**src/rtl/pergate_sequencer.sv**
```systemverilog
// Round sequencer for one sumcheck layer of pergate_compute units: takes tau, issues en/restart/precomp, waits for all units.
// Optional PERGATE_SEQ_TAUCHECK_EN: out-of-field tau is consumed without loading and flagged on tau_err.
module pergate_sequencer #(
  parameter int                 nunits      = 2,
  parameter int                 nrounds     = 9,
  parameter logic [nrounds-1:0] precomp_dfl = 9'o003,
  parameter int                 F_NBITS     = 61,
  parameter logic [F_NBITS-1:0] F_Q         = 61'h1FFF_FFFF_FFFF_FFFF,
  localparam int                RW          = $clog2(nrounds+1)
) (
  input  logic               clk,
  input  logic               rstb,
  input  logic               start,
  input  logic [F_NBITS-1:0] tau_in,
  input  logic               tau_valid,
  output logic               tau_ready,
  input  logic [nunits-1:0]  unit_ready,
  output logic               en,
  output logic               restart,
  output logic               precomp,
  output logic [F_NBITS-1:0] tau,
  output logic [F_NBITS-1:0] m_tau_p1,
  output logic [RW-1:0]      round,
  output logic               busy,
  output logic               done
`ifdef PERGATE_SEQ_TAUCHECK_EN
  , output logic             tau_err
`endif
);

  typedef enum logic [2:0] {S_IDLE, S_WAIT_TAU, S_ISSUE, S_GUARD, S_WAIT_RDY, S_DONE} state_t;

  state_t             state;
  logic [nrounds-1:0] shreg;
  logic [F_NBITS-1:0] mtp_next;
  logic               all_rdy, last_round, tau_ok;

  assign all_rdy    = &unit_ready;
  assign last_round = (round == RW'(nrounds-1));
  // F_Q+1-tau wraps identically whether done in F_NBITS or F_NBITS+1 bits.
  assign mtp_next   = (tau_in == '0)               ? F_NBITS'(1) :
                      (tau_in == F_NBITS'(1))      ? '0 :
                      F_Q + F_NBITS'(1) - tau_in;
`ifdef PERGATE_SEQ_TAUCHECK_EN
  assign tau_ok = (tau_in < F_Q);
`else
  assign tau_ok = 1'b1;
`endif

  always_ff @(posedge clk or negedge rstb) begin
    if (!rstb) begin
      state     <= S_IDLE;
      shreg     <= '0;
      tau_ready <= 1'b0;
      en        <= 1'b0;
      restart   <= 1'b0;
      precomp   <= 1'b0;
      done      <= 1'b0;
      busy      <= 1'b0;
      tau       <= '0;
      m_tau_p1  <= '0;
      round     <= '0;
`ifdef PERGATE_SEQ_TAUCHECK_EN
      tau_err   <= 1'b0;
`endif
    end else begin
      en      <= 1'b0;
      restart <= 1'b0;
      precomp <= 1'b0;
      done    <= 1'b0;
`ifdef PERGATE_SEQ_TAUCHECK_EN
      tau_err <= 1'b0;
`endif
      case (state)
        S_IDLE: if (start) begin
          shreg     <= precomp_dfl;
          round     <= '0;
          busy      <= 1'b1;
          tau_ready <= 1'b1;
          state     <= S_WAIT_TAU;
        end
        // tau_ready is high throughout this state, so tau_valid alone completes the handshake.
        S_WAIT_TAU: begin
          if (tau_valid && tau_ok) begin
            tau       <= tau_in;
            m_tau_p1  <= mtp_next;
            tau_ready <= 1'b0;
            en        <= 1'b1;
            restart   <= (round == '0);
            precomp   <= shreg[0];
            state     <= S_ISSUE;
          end
`ifdef PERGATE_SEQ_TAUCHECK_EN
          else if (tau_valid) tau_err <= 1'b1;
`endif
        end
        S_ISSUE: state <= S_GUARD;
        // Units may still show the previous round's ready here; skip it.
        S_GUARD: state <= S_WAIT_RDY;
        S_WAIT_RDY: if (all_rdy) begin
          shreg <= shreg >> 1;
          round <= round + RW'(1);
          if (last_round) begin
            done  <= 1'b1;
            state <= S_DONE;
          end else begin
            tau_ready <= 1'b1;
            state     <= S_WAIT_TAU;
          end
        end
        S_DONE: begin
          busy  <= 1'b0;
          state <= S_IDLE;
        end
        default: state <= S_IDLE;
      endcase
    end
  end

endmodule
```
**config.mk**
```make
export PLATFORM = ihp-sg13g2
export DESIGN_NAME = pergate_sequencer
export DESIGN_NICKNAME = d
export VERILOG_FILES = /design/src/rtl/pergate_sequencer.sv
export SDC_FILE = /design/constraint.sdc
export NUM_CORES = 1
export LEC_CHECK = 0
export ABC_AREA = 1
export BUFFER_PORTS_ARGS = -buffer_cell sg13g2_buf_4
export CORE_ASPECT_RATIO = 0.75
export CORE_MARGIN = 24
export CORE_UTILIZATION = 57
export DETAILED_ROUTE_END_ITERATION = 12
export PLACE_DENSITY = 0.92
export SLEW_MARGIN = 20
export SYNTH_ARGS = -nofsm -noshare
export SYNTH_HDL_FRONTEND = slang
export SYNTH_SLANG_ARGS = --single-unit
```
**constraint.sdc**
```tcl
create_clock -name clk -period 2.3 [get_ports clk]
set_input_delay 0.115 -clock clk [delete_from_list [all_inputs] [get_ports clk]]
set_output_delay 0.115 -clock clk [all_outputs]
set_load 0.01 [all_outputs]
```
## Word-level counts from Yosys, hierarchy flattened

Index checks and enable logic that the tools add are counted.

- Register bits after elaboration: 144
- Bits in writable memories: 0
- Latch bits: 0
- Memories: 0
- Input port bits: 67
- Output and inout port bits: 132
- Bits in read-only memories: 0

- Add/sub/neg operators: 2
- Muxes and demuxes: 28
- Shift-type cells: 0
- $mul: 0
- Equality and inequality tests: 11
- Order comparisons: 0
- Div/mod/pow operators: 0
- Bitwise operators: 0
- Reduce and logical (&&, ||, !) cells: 12

Operator list:

| cell | number |
|---|---|
| two-way mux 61 bit | 2 |
| equality test 61 x 1 -> 1 bit (second input constant) | 1 |
| zero test 61 bit | 1 |
| subtractor 1 x 61 -> 61 bit (first input constant) | 1 |
| two-way mux 9 bit | 2 |
| case mux 9 bit (2 select lines) | 1 |
| case mux 3 bit (5 select lines) | 1 |
| two-way mux 1 bit | 13 |
| two-way mux 3 bit | 4 |
| two-way mux 4 bit | 2 |
| != test 2 bit (second input constant) | 4 |
| case mux 4 bit (2 select lines) | 1 |
| equality test 3 x 2 -> 1 bit (second input constant) | 2 |
| equality test 3 bit (second input constant) | 2 |
| AND reduction 2 bit | 3 |
| AND reduction 3 bit | 2 |
| AND reduction 5 bit | 1 |
| adder 4 x 1 -> 4 bit (second input constant) | 1 |
| equality test 4 bit (second input constant) | 1 |
| zero test 4 bit | 1 |
| nonzero test 2 bit | 2 |
| equality test 3 x 1 -> 1 bit (second input constant) | 1 |
| zero test 3 bit | 1 |
| case mux 1 bit (3 select lines) | 1 |
| 2 further kinds | 2 |

## Depth between registers and ports, before layout

Gate-level depths: netlist of the first run.

- Depth in word-level cells: 4
- Gate-level depth with buffers: 12
- Gate-level depth less buffers: 11

## Worst setup path before layout of the first run

No wires, ideal clock.

- Path type: input to register
- From: in tau_in[1]
- To: reg m_tau_p1[57]
- Stages on the path: 12
- Setup time: 0.130 ns
- Path slack: 1.162 ns
- Arrival: 1.008 ns
- Buffers on the path: 1
- Cell sequence: nor2_2 > nand2_2 > nor2_2 > nand3_1 > buf_4 > nor2_2 > nand2_2 > nor2b_2 > nand2_2 > nand2_1 > nand2_1 > o21ai_1

- Longest elaborated chain between the ends: 3

Ends and longest elaborated chain:

| item | line | text |
|---|---|---|
| from (decl) | 14 | `input logic [F_NBITS-1:0] tau_in,` |
| subtractor 1 x 61 -> 61 bit / equality test 61 x 1 -> 1 bit (equally long branches) | 43, 42 |  |
| two-way mux 61 bit | 42 | `(tau_in == F_NBITS'(1)) ? '0 :` |
| two-way mux 61 bit * | 41 | `assign mtp_next = (tau_in == '0) ? F_NBITS'(1) :` |
| to (signal assigned) | 86 | `m_tau_p1 <= mtp_next;` |
| to (decl) | 22 | `output logic [F_NBITS-1:0] m_tau_p1,` |

Mark *: on every way between the ends. The rest lies on a longest branch, timed or not.
A chain may end at the register's enable or synchronous reset.

## Final worst setup path of the first run

- From: in tau_in[1]
- To: reg m_tau_p1[37]

Same word-level chain as after synthesis.

==> impl_metrics.env, run 1 <==
export IMPL_status="complete, but fails checks"
export IMPL_violations="max-fanout violations"
export IMPL_hold_end="state[2]$_DFFE_PN0P_"
export IMPL_cp_slowest_cell="dlygate4sd3_1"
export IMPL_hold_viol=0
export IMPL_drc=0
export IMPL_drt_first_pass_iters=4
export IMPL_metal2_usage_pct=34.0
export IMPL_wl_um=35500
export IMPL_period_needed_ps=1890
export IMPL_area_growth_pct=48.0
export IMPL_fmaxAchievable_mhz=529
export IMPL_grt_use_metal3_pct=18.9
export IMPL_critPathArrivalTime_ps=2120
export IMPL_nWellTaps=0
export IMPL_final_common_cell="buf_4"
export IMPL_cpPeakStageDelay_ps=380
export IMPL_required_ps=2530
export IMPL_overflow=0
export IMPL_rrSetupSlack_ps=420
export IMPL_die_area_mm2=0.0369
export IMPL_avgSynthCellArea_um2=15.6
export IMPL_globalRoutemetal4Util_pct=0.975
export IMPL_ant_nets=0
export IMPL_gp_congestion=0.601
export IMPL_synthCells=752
export IMPL_ys_seq_area_share_pct=57.1
export IMPL_ios=199
export IMPL_grt_busiest_layer="Metal2"
export IMPL_dpl_cell_area_mm2=0.0148
export IMPL_max_slew_margin_pct=86.0
export IMPL_cap_viol_max_count=0
export IMPL_synth_top_area_share_pct=57.1
export IMPL_fin_area_mm2=0.0174
export IMPL_dp_cells=982
export IMPL_reg2reg_from="state[2]$_DFFE_PN0P_"
export IMPL_start_util_pct=58.7
export IMPL_ys_types=27
export IMPL_p_per_area_mw_per_mm2=660
export IMPL_yosysWarnings=1
export IMPL_numCtsBuffers=49
export IMPL_drv_slew=0
export IMPL_clk_path_buf_depth=3
export IMPL_port_buffers=198
export IMPL_rows=32
export IMPL_diodes=0
export IMPL_worstRegToRegCells=9
export IMPL_grt_setup_unrepaired="no"
export IMPL_drtIter0Drc=616
export IMPL_grt_total_usage_pct=13.0
export IMPL_p_leak_nw=366
export IMPL_grt_max_degree=17
export IMPL_grt_antenna_before_repair=0
export IMPL_finalSetupViolCount=0
export IMPL_drt_vias_per_instance=6.12
export IMPL_drive_gt1_share_pct=24.5
export IMPL_cp_end_kind="flip-flop"
export IMPL_core_area_mm2=0.0200
export IMPL_htree_levels=5
export IMPL_start_kind="input pin"
export IMPL_cts_tree="built"
export IMPL_die_h_um=172
export IMPL_mostFrequentLayoutCells="buf_4 (198), dfrbpq_1 (137), nand2_1 (129), nor2_1 (109), inv_1 (107)"
export IMPL_cp_cell_sequence="dlygate4sd3_1 -> buf_4 -> nor2_2 -> nand2_2 -> nor2_2 -> nand3_1 -> buf_1 -> nor3_1 -> inv_1 -> nor2_1 -> nor2_1 -> o21ai_1"
export IMPL_vias=6756
export IMPL_clk_pin_slew_ps=30
export IMPL_wl_per_cell_um=32.2
export IMPL_fin_cells=1104
export IMPL_ir_drop_mv=11.0
export IMPL_skew_ps=9.11
export IMPL_fin_crit_sh_pct=82.2
export IMPL_path_max_fanout=8
export IMPL_clock_sinks=137
export IMPL_min_delay_start="unit_ready[1]"
export IMPL_grt_pass1_vias=6750
export IMPL_synth_net_count=819
export IMPL_hp_class="in2reg"
export IMPL_crit_type="in2reg"
export IMPL_cpLargestDelayFamily="simple AND/OR/NAND/NOR gates"
export IMPL_yosys_top_cells_area="dfrbpq_1 (57%), nand2_1 (8.0%), nor2_1 (6.7%)"
export IMPL_fp_dieW_um=214
export IMPL_final_nets=1164
export IMPL_fill_cells=562
export IMPL_holdPathStages=4
export IMPL_cts_setup_buffers=0
export IMPL_netlist_top_cell_by_area="dfrbpq_1"
export IMPL_yosys_register_bits=137
export IMPL_worst_slew_pin_slew_ps=352
export IMPL_tns_ps=0
export IMPL_hpwlAfterDp_um=23400
export IMPL_multi_input_area_mm2=0.00424
export IMPL_synth_area_mm2=0.0118
export IMPL_clk_latency_ps=370
export IMPL_r2r_end="m_tau_p1[23]$_DFFE_PN0P_"
export IMPL_worst_path_buf_inv=4
export IMPL_grt_pass1_wl_um=52700
export IMPL_cts_root_buffer="buf_8"
export IMPL_ff_latch_area_mm2=0.00671
export IMPL_drv_fanout=1
[where the power goes]
part	internal, mW	total, mW	switching (mW)
combinational	1.61	3.27	1.66
sequential	4.75	5.23	0.475
clock	2.07	3.00	0.925
total	8.44	11.5	3.06
[worst max-delay path by stage]
stage                    startpoint                       end  cells past startpoint
2_1_floorplan             tau_in[1]  m_tau_p1[57]$_DFFE_PN0P_                     12
3_3_place_gp             tau_in[33]  m_tau_p1[13]$_DFFE_PN0P_                     11
3_5_place_dp             tau_in[36]   m_tau_p1[5]$_DFFE_PN0P_                     11
4_1_cts                  tau_in[33]  m_tau_p1[50]$_DFFE_PN0P_                     14
5_1_grt        state[2]$_DFFE_PN0P_  m_tau_p1[23]$_DFFE_PN0P_                      9
6_report                  tau_in[1]  m_tau_p1[37]$_DFFE_PN0P_                     12
[what timing repair did]
item,4_1_cts,5_1_grt
hold endpoints to repair,94,0
hold buffers,64,0
resized for setup,0,0
[metrics by stage]
stage	setup WS [ps]	total power, mW	util (%)	hold slack [ps]
global placement	647	8.13	73.9	278
global route	283	12.0	86.9	6.40
CTS	491	11.4	86.9	6.72
floorplan	1160	6.34	-	212
detailed placement	521	8.24	73.9	273
finish	409	11.5	86.9	31.8
[kinds of logic after synthesis]
| family | share of synthesized area, % |
|---|---|
| DFF | 57.1 |
| AOI/OAI and AO/OA | 9.92 |
| xor gates and xnor gates | 0.988 |
| muxes | 2.31 |
| and+or+nand+nor | 22.9 |
| buffers and inverters | 6.85 |
[worst reg2reg max path, delay by kind of cell, from the launching register on]
kind / cells / stage delay (ps)
AOI/OAI and AO/OA: 1 / 150
buffers and inverters: 3 / 580
DFF: 1 / 200
and+or+nand+nor: 5 / 810
[state kept, by name, summed over array words and instances, names as in the netlist]
signal     count
m_tau_p1      61
tau           61
round          4
state          3
shreg          2
busy           1
done           1
en             1
precomp        1
restart        1
tau_ready      1
[layer usage]
layer | up-vias | part of all wire, % | wire length, µm
Metal3 | 318 | 42 | 14800
Metal5 | - | 0.065 | 23
Metal2 | 3219 | 53 | 18700
Metal4 | 7 | 5.6 | 1990
Metal1 | 3212 | - | -
[area by class of cell]
cell class	count	area share, %
Clock inverter	9	0.281
Clock buffer	49	8.64
Sequential cell	137	38.6
Timing Repair Buffer	322	25.1
Multi-Input combinational cell	488	24.4
Inverter	99	3.11
[cells in the mapped netlist, drive strengths merged]
library cell / n
and2: 4
nand2b: 12
nand3b: 2
mux2: 15
nand2: 135
inv: 99
nand3: 41
buf: 28
a22oi: 1
o21ai: 66
nor2b: 9
a21oi: 60
nor2: 118
xnor2: 8
dfrbpq: 137
nand4: 6
a21o: 1
nor4: 1
nor3: 9
Note: power is estimated with default switching activity, not from simulation.
==> inputs of run 2 (changes only) <==
--- a/config.mk
+++ b/config.mk
@@ -9,9 +9,9 @@
 export BUFFER_PORTS_ARGS = -buffer_cell sg13g2_buf_4
 export CORE_ASPECT_RATIO = 0.75
 export CORE_MARGIN = 24
-export CORE_UTILIZATION = 57
+export CORE_UTILIZATION = 53
 export DETAILED_ROUTE_END_ITERATION = 12
-export PLACE_DENSITY = 0.92
+export PLACE_DENSITY = 0.86
 export SLEW_MARGIN = 20
 export SYNTH_ARGS = -nofsm -noshare
 export SYNTH_HDL_FRONTEND = slang
==> constraint.sdc (replaced) <==
create_clock -name clk -period 1.91 [get_ports clk]
set_input_delay 0.0955 -clock clk [delete_from_list [all_inputs] [get_ports clk]]
set_output_delay 0.0955 -clock clk [all_outputs]
set_load 0.01 [all_outputs]
==> impl_metrics.env, run 2 (synthesis gave the netlist of run 1 again) <==
export IMPL_diodes=0
export IMPL_area_growth_pct=48.6
export IMPL_cts_tree="built"
export IMPL_grt_antenna_before_repair=0
export IMPL_grt_pass1_wl_um=50200
export IMPL_path_max_fanout=8
export IMPL_start_util_pct=54.9
export IMPL_finalSetupViolCount=0
export IMPL_drv_fanout=1
export IMPL_skew_ps=9.13
export IMPL_grt_pass1_vias=6696
export IMPL_clk_latency_ps=370
export IMPL_vias=6404
export IMPL_nWellTaps=0
export IMPL_worstRegToRegCells=9
export IMPL_max_slew_margin_pct=86.2
export IMPL_crit_type="in2reg"
export IMPL_drc=0
export IMPL_dp_cells=988
export IMPL_die_area_mm2=0.0389
export IMPL_r2r_end="m_tau_p1[23]$_DFFE_PN0P_"
export IMPL_period_needed_ps=1710
export IMPL_grt_total_usage_pct=11.4
export IMPL_p_per_area_mw_per_mm2=784
export IMPL_reg_largest_list="m_tau_p1 (61), tau (61), round (4)"
export IMPL_fin_crit_sh_pct=89.5
export IMPL_hold_viol=0
export IMPL_mostFrequentLayoutCells="buf_4 (201), dfrbpq_1 (137), nand2_1 (129), nor2_1 (109), inv_1 (107)"
export IMPL_hpwlAfterDp_um=23800
export IMPL_drtIter0Drc=445
export IMPL_reg2reg_from="state[2]$_DFFE_PN0P_"
export IMPL_numCtsBuffers=49
export IMPL_drt_vias_per_instance=5.77
export IMPL_clk_path_buf_depth=3
export IMPL_ir_drop_mv=7.89
export IMPL_wl_per_cell_um=29.8
export IMPL_ant_nets=0
export IMPL_gp_congestion=0.572
export IMPL_cp_end_kind="flip-flop"
export IMPL_final_nets=1170
export IMPL_clock_sinks=137
export IMPL_fin_area_mm2=0.0175
export IMPL_fp_dieW_um=220
export IMPL_grt_max_degree=17
export IMPL_cts_root_buffer="buf_8"
export IMPL_htree_levels=5
export IMPL_holdPathStages=4
export IMPL_cap_viol_max_count=0
export IMPL_drt_first_pass_iters=5
export IMPL_status="complete, but fails checks"
export IMPL_worst_slew_pin_slew_ps=345
export IMPL_rrSetupSlack_ps=330
export IMPL_postCtsResizedCells=0
export IMPL_grt_setup_unrepaired="no"
export IMPL_start_kind="input pin"
export IMPL_final_common_cell="buf_4"
export IMPL_rows=33
export IMPL_wl_um=33100
export IMPL_overflow=0
export IMPL_drv_slew=0
export IMPL_required_ps=2150
export IMPL_min_delay_start="unit_ready[1]"
export IMPL_power_mw=13.7
export IMPL_core_area_mm2=0.0214
export IMPL_p_leak_nw=425
export IMPL_clk_pin_slew_ps=20
export IMPL_fmaxAchievable_mhz=585
export IMPL_fill_cells=782
export IMPL_ios=199
export IMPL_hold_end="state[2]$_DFFE_PN0P_"
export IMPL_hp_class="in2reg"
export IMPL_dpl_cell_area_mm2=0.0149
export IMPL_port_buffers=198
export IMPL_violations="max-fanout violations"
export IMPL_drive_gt1_share_pct=24.8
export IMPL_fin_cells=1110
export IMPL_tns_ps=0
export IMPL_die_h_um=177
export IMPL_critPathArrivalTime_ps=1950
==> run 2: worst max path at each step <==
| stage | start | endpoint | depth (start not counted) |
|---|---|---|---|
| 5_1_grt | tau_in[1] | m_tau_p1[47]$_DFFE_PN0P_ | 12 |
| 2_1_floorplan | state[2]$_DFFE_PN0P_ | m_tau_p1[48]$_DFFE_PN0P_ | 10 |
| 3_5_place_dp | tau_in[1] | m_tau_p1[30]$_DFFE_PN0P_ | 12 |
| 4_1_cts | tau_in[0] | m_tau_p1[47]$_DFFE_PN0P_ | 12 |
| 3_3_place_gp | tau_in[1] | m_tau_p1[47]$_DFFE_PN0P_ | 11 |
| 6_report | tau_in[1] | m_tau_p1[47]$_DFFE_PN0P_ | 12 |
==> run 2: routing by layer <==
metal	wire length [µm]	vias to the layer above	track usage, %
Metal2	17500	3000	29.0
Metal3	14500	172	17.6
Metal5	2	-	0
Metal4	1080	2	0.376
Metal1	-	3230	-
==> run 2: power breakdown <==
group / switching, mW / internal [mW]
clock network: 1.09 / 2.49
logic: 1.87 / 1.96
registers: 0.554 / 5.73
total: 3.52 / 10.2
==> run 2: worst max-delay path: stages <==
cell and delay [ps]:
dlygate4sd3_1 370, buf_4 90, nor2_2 100, nand2_2 80
nor2_2 120, nand3_1 160, buf_1 210, nor3_1 320
nand4_1 210, nand2_1 70, nand2_1 60, nand2_1 50
==> run 2: final cells by class <==
cell class	instances	area, µm²	area share, %
Sequential cell	137	6710	38.4
Clock inverter	9	49.0	0.280
Timing Repair Buffer	328	4430	25.4
Multi-Input combinational cell	488	4240	24.3
Inverter	99	541	3.09
Clock buffer	49	1500	8.61
==> run 2: per-stage QoR <==
step	worst slack [ps]	hold WS (ps)	utilization [%]
floorplan	789	193	-
global placement	304	274	69.4
detailed placement	278	279	69.4
CTS	261	31.5	81.5
global route	36.7	46.7	81.5
finish	201	43.8	81.5
==> run 2: repair_timing <==
action / 4_1_cts / 5_1_grt
setup buffers: 0 / 0
endpoints found under the hold margin: 107 / 0
hold buffers: 64 / 0
endpoints found under the setup margin: 0 / 0
